**src/rtl/fractal_dispatcher.sv**
```systemverilog
// fractal_dispatcher: raster-order pixel scheduler for the fractal core bank with a valid/ready result stream.
// Defining DISPATCH_PERF_EN adds the perf_cycles_o/perf_pixels_o frame counters.
module fractal_dispatcher #(
  parameter int INTEGER_BITS    = 8,
  parameter int FRACTIONAL_BITS = 24,
  parameter int MAX_ITER_WIDTH  = 16,
  parameter int CORE_COUNT      = 20,
  parameter int COORD_WIDTH     = 12,
  localparam int DATA_WIDTH     = INTEGER_BITS + FRACTIONAL_BITS
) (
  input  logic                                 clk_i,
  input  logic                                 rst_ni,
  input  logic                                 frame_start_i,
  input  logic                                 abort_i,
  input  logic [COORD_WIDTH-1:0]               width_i,
  input  logic [COORD_WIDTH-1:0]               height_i,
  input  logic signed [DATA_WIDTH-1:0]         x_base_i,
  input  logic signed [DATA_WIDTH-1:0]         y_base_i,
  input  logic signed [DATA_WIDTH-1:0]         step_i,
  output logic                                 busy_o,
  output logic                                 frame_done_o,
  output logic [CORE_COUNT-1:0]                core_rst_o,
  output logic [CORE_COUNT-1:0]                core_start_o,
  output logic [DATA_WIDTH*CORE_COUNT-1:0]     core_x0_o,
  output logic [DATA_WIDTH*CORE_COUNT-1:0]     core_y0_o,
  input  logic [MAX_ITER_WIDTH*CORE_COUNT-1:0] core_iter_i,
  input  logic [CORE_COUNT-1:0]                core_done_i,
  output logic                                 res_valid_o,
  input  logic                                 res_ready_i,
  output logic [COORD_WIDTH-1:0]               res_px_o,
  output logic [COORD_WIDTH-1:0]               res_py_o,
  output logic [MAX_ITER_WIDTH-1:0]            res_iter_o
`ifdef DISPATCH_PERF_EN
  ,
  output logic [31:0]                          perf_cycles_o,
  output logic [31:0]                          perf_pixels_o
`endif
);
  localparam int IDXW = CORE_COUNT > 1 ? $clog2(CORE_COUNT) : 1;
  typedef enum logic [1:0] {IDLE, RUN, DRAIN} state_t;
  state_t state, state_nx;
  logic [COORD_WIDTH-1:0] width_r, height_r, px, py, ipx, ipy, iw, ih, px_nx, py_nx;
  logic signed [DATA_WIDTH-1:0] x_base_r, step_r, x_cur, y_cur, ix, iy, ixb, ist, x_nx, y_nx;
  logic [CORE_COUNT-1:0] busy, armed, col_cand, issue_oh, col_oh;
  logic [IDXW-1:0] issue_idx, col_idx;
  logic issue_found, col_found, start_ok, nonzero, abort_ok, issue_go, collect;
  logic last_px, wrap, drain_exit, zero_done;
  logic [COORD_WIDTH-1:0] tag_x [CORE_COUNT];
  logic [COORD_WIDTH-1:0] tag_y [CORE_COUNT];
  // The first pixel is issued in the accepting IDLE cycle straight from the inputs.
  always_comb begin
    start_ok   = state == IDLE && frame_start_i;
    nonzero    = width_i != '0 && height_i != '0;
    abort_ok   = abort_i && state != IDLE;
    ipx        = start_ok ? '0 : px;
    ipy        = start_ok ? '0 : py;
    iw         = start_ok ? width_i : width_r;
    ih         = start_ok ? height_i : height_r;
    ix         = start_ok ? x_base_i : x_cur;
    iy         = start_ok ? y_base_i : y_cur;
    ixb        = start_ok ? x_base_i : x_base_r;
    ist        = start_ok ? step_i : step_r;
    wrap       = ipx == iw - 1'b1;
    last_px    = wrap && ipy == ih - 1'b1;
    px_nx      = wrap ? '0 : ipx + 1'b1;
    py_nx      = wrap ? ipy + 1'b1 : ipy;
    x_nx       = wrap ? ixb : ix + ist;
    y_nx       = wrap ? iy + ist : iy;
    col_cand   = busy & armed & core_done_i;
    issue_go   = issue_found && ((start_ok && nonzero) || (state == RUN && !abort_i));
    collect    = col_found && (!res_valid_o || res_ready_i) && !abort_ok;
    issue_oh   = issue_go ? (CORE_COUNT'(1) << issue_idx) : '0;
    col_oh     = collect ? (CORE_COUNT'(1) << col_idx) : '0;
    drain_exit = state == DRAIN && !abort_i && busy == '0 && !res_valid_o;
    state_nx   = abort_ok ? IDLE :
                 state == IDLE ? (start_ok && nonzero ? (last_px ? DRAIN : RUN) : IDLE) :
                 state == RUN ? (issue_go && last_px ? DRAIN : RUN) :
                 (drain_exit || state != DRAIN ? IDLE : DRAIN);
  end
  always_comb begin
    issue_idx   = '0;
    issue_found = 1'b0;
    col_idx     = '0;
    col_found   = 1'b0;
    for (int i = CORE_COUNT - 1; i >= 0; i--) begin
      if (!busy[i]) begin
        issue_idx   = IDXW'(i);
        issue_found = 1'b1;
      end
      if (col_cand[i]) begin
        col_idx   = IDXW'(i);
        col_found = 1'b1;
      end
    end
  end
  assign busy_o       = state != IDLE || zero_done;
  assign frame_done_o = drain_exit || zero_done;
  always_ff @(posedge clk_i or negedge rst_ni) begin
    if (!rst_ni) begin
      state        <= IDLE;
      width_r      <= '0;
      height_r     <= '0;
      x_base_r     <= '0;
      step_r       <= '0;
      px           <= '0;
      py           <= '0;
      x_cur        <= '0;
      y_cur        <= '0;
      busy         <= '0;
      armed        <= '0;
      zero_done    <= 1'b0;
      core_rst_o   <= '1;
      core_start_o <= '0;
      core_x0_o    <= '0;
      core_y0_o    <= '0;
      res_valid_o  <= 1'b0;
      res_px_o     <= '0;
      res_py_o     <= '0;
      res_iter_o   <= '0;
    end else begin
      state        <= state_nx;
      zero_done    <= start_ok && !nonzero;
      core_rst_o   <= {CORE_COUNT{abort_ok}};
      core_start_o <= issue_oh;
      busy         <= abort_ok ? '0 : (busy | issue_oh) & ~col_oh;
      // A core arms only after its done line is seen low, so a stale level from the previous job is ignored.
      armed        <= abort_ok ? '0 : (armed | (busy & ~core_done_i)) & ~issue_oh & ~col_oh;
      if (start_ok) begin
        width_r  <= width_i;
        height_r <= height_i;
        x_base_r <= x_base_i;
        step_r   <= step_i;
      end
      if (issue_go) begin
        px    <= px_nx;
        py    <= py_nx;
        x_cur <= x_nx;
        y_cur <= y_nx;
        core_x0_o[issue_idx*DATA_WIDTH +: DATA_WIDTH] <= ix;
        core_y0_o[issue_idx*DATA_WIDTH +: DATA_WIDTH] <= iy;
      end
      if (abort_ok) res_valid_o <= 1'b0;
      else if (collect) begin
        res_valid_o <= 1'b1;
        res_px_o    <= tag_x[col_idx];
        res_py_o    <= tag_y[col_idx];
        res_iter_o  <= core_iter_i[col_idx*MAX_ITER_WIDTH +: MAX_ITER_WIDTH];
      end else if (res_ready_i) res_valid_o <= 1'b0;
    end
  end
  always_ff @(posedge clk_i) begin
    if (issue_go) begin
      tag_x[issue_idx] <= ipx;
      tag_y[issue_idx] <= ipy;
    end
  end
`ifdef DISPATCH_PERF_EN
  always_ff @(posedge clk_i or negedge rst_ni) begin
    if (!rst_ni) begin
      perf_cycles_o <= '0;
      perf_pixels_o <= '0;
    end else begin
      perf_cycles_o <= start_ok ? '0 : perf_cycles_o + 32'(busy_o);
      perf_pixels_o <= start_ok ? '0 : perf_pixels_o + 32'(res_valid_o && res_ready_i);
    end
  end
`endif
endmodule

```
**config.mk**
```make
export PLATFORM = asap7
export DESIGN_NAME = fractal_dispatcher
export DESIGN_NICKNAME = d
export VERILOG_FILES = /design/src/rtl/fractal_dispatcher.sv
export SDC_FILE = /design/constraint.sdc
export NUM_CORES = 2
export LEC_CHECK = 0
export ABC_CLOCK_PERIOD_IN_PS = 3450
export BUFFER_PORTS_ARGS = -buffer_cell BUFx4_ASAP7_75t_R
export CELL_PAD_IN_SITES_DETAIL_PLACEMENT = 2
export CELL_PAD_IN_SITES_GLOBAL_PLACEMENT = 2
export CORE_MARGIN = 3
export CORE_UTILIZATION = 41
export CORNER = WC
export CTS_CLUSTER_SIZE = 40
export DETAILED_ROUTE_END_ITERATION = 8
export PLACE_DENSITY_LB_ADDON = 0.25
export SKIP_LAST_GASP = 1
export SLEW_MARGIN = 25
export SYNTH_ARGS = -nofsm -noshare
export SYNTH_HDL_FRONTEND = slang
export SYNTH_SLANG_ARGS = --single-unit
export TNS_END_PERCENT = 5
```
**constraint.sdc**
```tcl
# times in ps, capacitances in fF
create_clock -name clk_i -period 3450 [get_ports clk_i]
set_input_delay 345 -clock clk_i [delete_from_list [all_inputs] [get_ports clk_i]]
set_output_delay 345 -clock clk_i [all_outputs]
set_load 5 [all_outputs]
```
# Word-level counts from Yosys, hierarchy flattened

Memory sizes are Yosys's and may differ from the RTL's. A register that Yosys moved wholly into a read port is not among the register bits.
Index checks and enable logic that the tools add are counted.

Multiplexer cells: 110
Shift-type cells: 6
Bitwise gates (word level): 12
Add/sub/neg operators: 7
Reductions and logical operators: 32
Equality and inequality tests: 5

Operators with widths:

| cell                                                                       | number |
|---|---|
| 640-bit bitwise mux                                                        | 2 |
| 32-bit by 34-bit indexed part select with 640-bit output                   | 2 |
| 32-bit by 34-bit variable shift with 640-bit output (first input constant) | 1 |
| 320-bit by 10-bit indexed part select with 16-bit output                   | 1 |
| 5-bit 2-to-1 mux                                                           | 40 |
| 32-bit 2-to-1 mux                                                          | 6 |
| 20-bit bitwise AND                                                         | 6 |
| 20-bit 2-to-1 mux                                                          | 4 |
| 12-bit 2-to-1 mux                                                          | 6 |
| 32-bit adder                                                               | 2 |
| 20-bit NOT                                                                 | 3 |
| 1-bit 2-to-1 mux                                                           | 45 |
| 20-bit bitwise OR                                                          | 2 |
| 1-bit by 5-bit << shifter with 20-bit output (first input constant)        | 2 |
| 10-bit negator with 34-bit output                                          | 1 |
| 12-bit by 1-bit adder with 12-bit output (second input constant)           | 2 |
| 12-bit equality test                                                       | 2 |
| 12-bit nonzero test                                                        | 2 |
| 12-bit by 1-bit subtractor with 12-bit output (second input constant)      | 2 |
| 20-bit zero test                                                           | 1 |
| 1-bit logical AND                                                          | 14 |
| 2-bit 2-to-1 mux                                                           | 7 |
| 1-bit zero test                                                            | 6 |
| 1-bit logical OR                                                           | 5 |
| 8 further kinds                                                            | 8 |

Register bits: 1537
Bits in writable memories: 480
Memories: 2
Bits of input ports: 465

Memories:

| memory | depth | width | read ports | clocked after memory_dff | wr ports | RTL line | text |
|---|---|---|---|---|---|---|---|
| tag_x  | 20    | 12    | 1          | 1                        | 1        | 48       | `logic [COORD_WIDTH-1:0] tag_x [CORE_COUNT];` |
| tag_y  | 20    | 12    | 1          | 1                        | 1        | 49       | `logic [COORD_WIDTH-1:0] tag_y [CORE_COUNT];` |

# Depth between registers and ports, before layout

Depth in word-level cells: 28
Depth in mapped cells: 29
Mapped depth without buffers: 18

# Worst setup path before layout

OpenSTA, ideal clock, no wires.

Path kind: in2reg
Start: input port frame_start_i
End: register x_cur[31]
Stages: 29
Data arrival time: 1689.5 ps
Slack: 1726.3 ps
Path buffers: 11
Path through: BUFx6f -> NAND3x2 -> BUFx3 -> BUFx2 -> BUFx2 -> BUFx2 -> BUFx2 -> BUFx2 -> BUFx2 -> BUFx2 -> NOR2x1 -> AOI21x1 -> BUFx2 -> BUFx2 -> AND2x2 -> FAx1 -> FAx1 -> MAJx2 -> OA211x2 -> AO31x2 -> OA211x2 -> AO21x1 -> AO21x1 -> AND3x1 -> OA31x2 -> AO21x1 -> XNOR2x2 -> AO221x1 -> INVx1

Cells in the longest elaborated chain, start to end: 5

Ends and longest elaborated chain:

| item                                          | RTL line | text |
|---|---|---|
| from (decl)                                   | 13       | `input logic frame_start_i,` |
| 1-bit logical AND (*)                         | 52       | `start_ok = state == IDLE && frame_start_i;` |
| 12-bit 2-to-1 mux                             | --       |  |
| 12-bit by 1-bit subtractor with 12-bit output | 63       | `wrap = ipx == iw - 1'b1;` |
| 12-bit equality test                          | 63       |  |
| 32-bit 2-to-1 mux                             | 67       | `x_nx = wrap ? ixb : ix + ist;` |
| to (signal assigned)                          | 137      | `x_cur <= x_nx;` |
| to (decl)                                     | 43       | `logic signed [DATA_WIDTH-1:0] x_base_r, step_r, x_cur, y_cur, ix, iy, ixb, ist, x_nx, y_nx;` |

Every way passes the cells marked *; elsewhere a longest branch is shown, timed or not.
A chain may end at the register's enable or synchronous reset.

# Worst setup path in the final report

Start: input port frame_start_i
End: register x_cur[29]

The elaborated chain is that of the path after synthesis.

==> metrics.yaml <==
status: "completed"
postRouteAntennaNets: 0
crit_type: "input port to flop"
grt_max_degree: 94
ys_ff_latch: 2041
die_h_um: 66.00
synth.distinct_cells: 45
tightest_slew_ps: 260.5
drtIter0Drc: 3471
finalSetupTns_ps: 0
area_delta_synth_final_pct: 22.84
holdBufCountCts: 0
clockRootBuffer: "BUFx16f"
hold_viol_final: 0
synth_comb_area_leader: "compound AO/OA/AOI/OAI gates"
cap_violations: 0
clock-sinks: 2041
design.core.area_mm2: 0.003577
dr_total_vias: 127800
layout-drive-gt1-share: 0.3034
avgSynthCellArea_um2: 0.1347
crit_path_end: "x_cur[29]"
ys_top_cells_by_area: "DFFASRHQNx1 (40%), AO21x1 (12%), DFFHQNx1 (9.5%), AND2x2 (5.8%), INVx1 (4.9%)"
reg2reg_depth: 17
setup_viol: 0
crit_start: "frame_start_i"
end_kind: "flop"
synth_seq_area_share: 0.4957
gp_congestion: 0.6372
ys_warn_count: 1
path_clk_slew_ps: 23
vdd_drop_max_mv: 0.6710
fp-row-count: 221
cts_inserted_buffers: 123
synthXorXnorAreaFrac: 0.01260
avgViaCountPerCell: 8.708
route.detailed.drc: 0
dp_hpwl_um: 54650
power.leakage_nw: 24730
synth-compound-area-share: 0.1992
synth_flop_cell: "DFFASRHQNx1"
cp.required_ps: 3586
cts_setup_buffers: 0
async_reset_ff_frac: 0.7648
slew_violations: 0
io_pins: 1828
cp_max_fo: 70
worst_ep_arrival_time_ps: 1580
tritoncts: "built"
rsz0062_at_grt: "no"
hp-class: "flop to flop"
gr-total-overflow: 0
min_delay_path_depth: 1
nNetsFinal: 14380
clockBufferDepth: 4
grtUsageTotal: 0.1901
yosysTopAreaCell: "DFFASRHQNx1"
startpoint_type: "input port"
grt_first_pass_wirelength_um: 93780
dieArea_mm2: 0.004356
wl_um: 72870
start_util: 0.4127
synthCells: 10960
n_antenna_cell: 0
reg2reg_from: "state[0]"
r2r_slack_ps: 2059
synth_adder_area_share: 0.004554
cts-resized-gates: 0
fin_crit_sh: 0.4184
cellPowerDensity_mw_per_mm2: 1116
grt_pass1_vias: 108900
max_slew_margin: 0.1858
synth.top_cell.area_share: 0.4009
max_freq_mhz: 692.7
fin_skew_ps: 20.62
clock_latency_ps: 183
wl_per_cell_um: 4.965
drt_pass1_iterations: 5
die_w_um: 66.00
fin_crit_ps: 1444
r2r-end: "x_cur[29]"
htree_levels: 3
synthSimpleGateAreaFrac: 0.1914
portBuffers: 1827
synth_area_mm2: 0.001476
finalPower_mw: 2.024
[area by class of cell]
type | instances | area, um2
clock buffers | 186 | 63.06
clock inverters | 40 | 5.190
inverters | 1645 | 72.65
tie cells | 1561 | 68.28
flip-flops and latches | 2041 | 731.7
fillers | 23270 | 1763
multi-input cells | 6309 | 602.6
repair buffers | 2230 | 250.4
well taps | 665 | 19.39
[synth_stat cells (156+ instances only)]
cell type	instances
AO21x1	1998
INVx1	1645
DFFASRHQNx1	1561
AND2x2	984
BUFx2	950
AND3x1	757
NOR2x1	648
DFFHQNx1	480
NAND2x1	326
OA21x2	295
OA211x2	158
OR3x1	156
[kinds of logic (layout without fill, tap and decap cells)]
family / count (synthesis) / count (layout)
other: 1 / 1561
buffers and inverters: 2607 / 4101
adder cells (fa/ha/maj): 49 / 49
AO/OA/AOI/OAI: 2979 / 2979
AND/OR/NAND/NOR: 3165 / 3165
flip-flops: 2041 / 2041
XOR/XNOR: 116 / 116
[metrics by stage]
stage	setup slack [ps]	hold slack, ps	area, um2	instances	utilization
floorplan	1726	77.53	1544	12520	-
global route	2007	84.68	1813	14680	0.5070
detailed placement	1877	81.41	1713	14320	0.4788
finish	2006	81.39	1813	14680	0.5070
global placement	1890	79.32	1703	14280	0.4761
CTS	2070	81.34	1781	14550	0.4979
[report_power, final]
part | total [mW] | internal, mW | switching (mW)
logic | 0.927 | 0.351 | 0.557
registers | 0.557 | 0.513 | 0.0389
clock network | 0.540 | 0.326 | 0.213
[per-layer routing]
layer	track usage	up-vias	routed length, um
M1	-	39810	-
M2	0.3898	74610	22080
M3	0.3731	11750	33540
M4	0.1068	1577	12810
M5	0.06505	52	4326
M6	0.002047	8	87
M7	0.0007068	-	32
[how the worst min path moves through the flow]
stage	from	end	slack, ps
global placement	x_base_r[29]	x_base_r[29]	79
global route	x_base_r[2]	x_base_r[2]	85
detailed placement	x_base_r[6]	x_base_r[6]	81
CTS	x_base_r[6]	x_base_r[6]	81
floorplan	x_base_r[29]	x_base_r[29]	78
finish	x_base_r[6]	x_base_r[6]	81
[worst max-delay path, cell delays in order]
cell     delay [ps]
BUFx4            63
NAND3x2         109
BUFx5           145
BUFx6f           76
BUFx16f          46
BUFx16f          48
BUFx5            95
AOI21x1          59
BUFx3            72
MAJx2            73
AO221x1          51
AO21x1           39
AO32x1           60
OA31x2           48
AO21x1           40
XOR2x2           52
AO211x2          38
OA21x2           33
[cells in the final DEF (no fill, tap or decap), types with 78 or more instances in the layout]
cell type,n
DFFHQNx1,480
OA211x2,158
BUFx2,120
OR4x1,84
TIEHIx1,1561
NAND2x1,326
INVx1,1629
OAI21x1,92
AO221x1,78
AND2x2,984
BUFx4,1828
AND3x1,757
DFFASRHQNx1,1561
NOR2x1,648
AO21x1,1955
OR3x1,156
OA21x2,295
BUFx24,120
AOI21x1,112
[state kept, by name, summed over array words and instances, names as in the netlist, 12 cells and up]
| register | cells |
|---|---|
| px | 12 |
| busy | 20 |
| width_r | 12 |
| x_base_r | 32 |
| core_start_o | 20 |
| y_cur | 32 |
| core_x0_o | 640 |
| res_iter_o | 16 |
| step_r | 32 |
| height_r | 12 |
| core_y0_o | 640 |
| py | 12 |
| tag_x | 240 |
| res_px_o | 12 |
| res_py_o | 12 |
| tag_y | 240 |
| armed | 20 |
| x_cur | 32 |
Note: power is estimated with default switching activity, not from simulation.
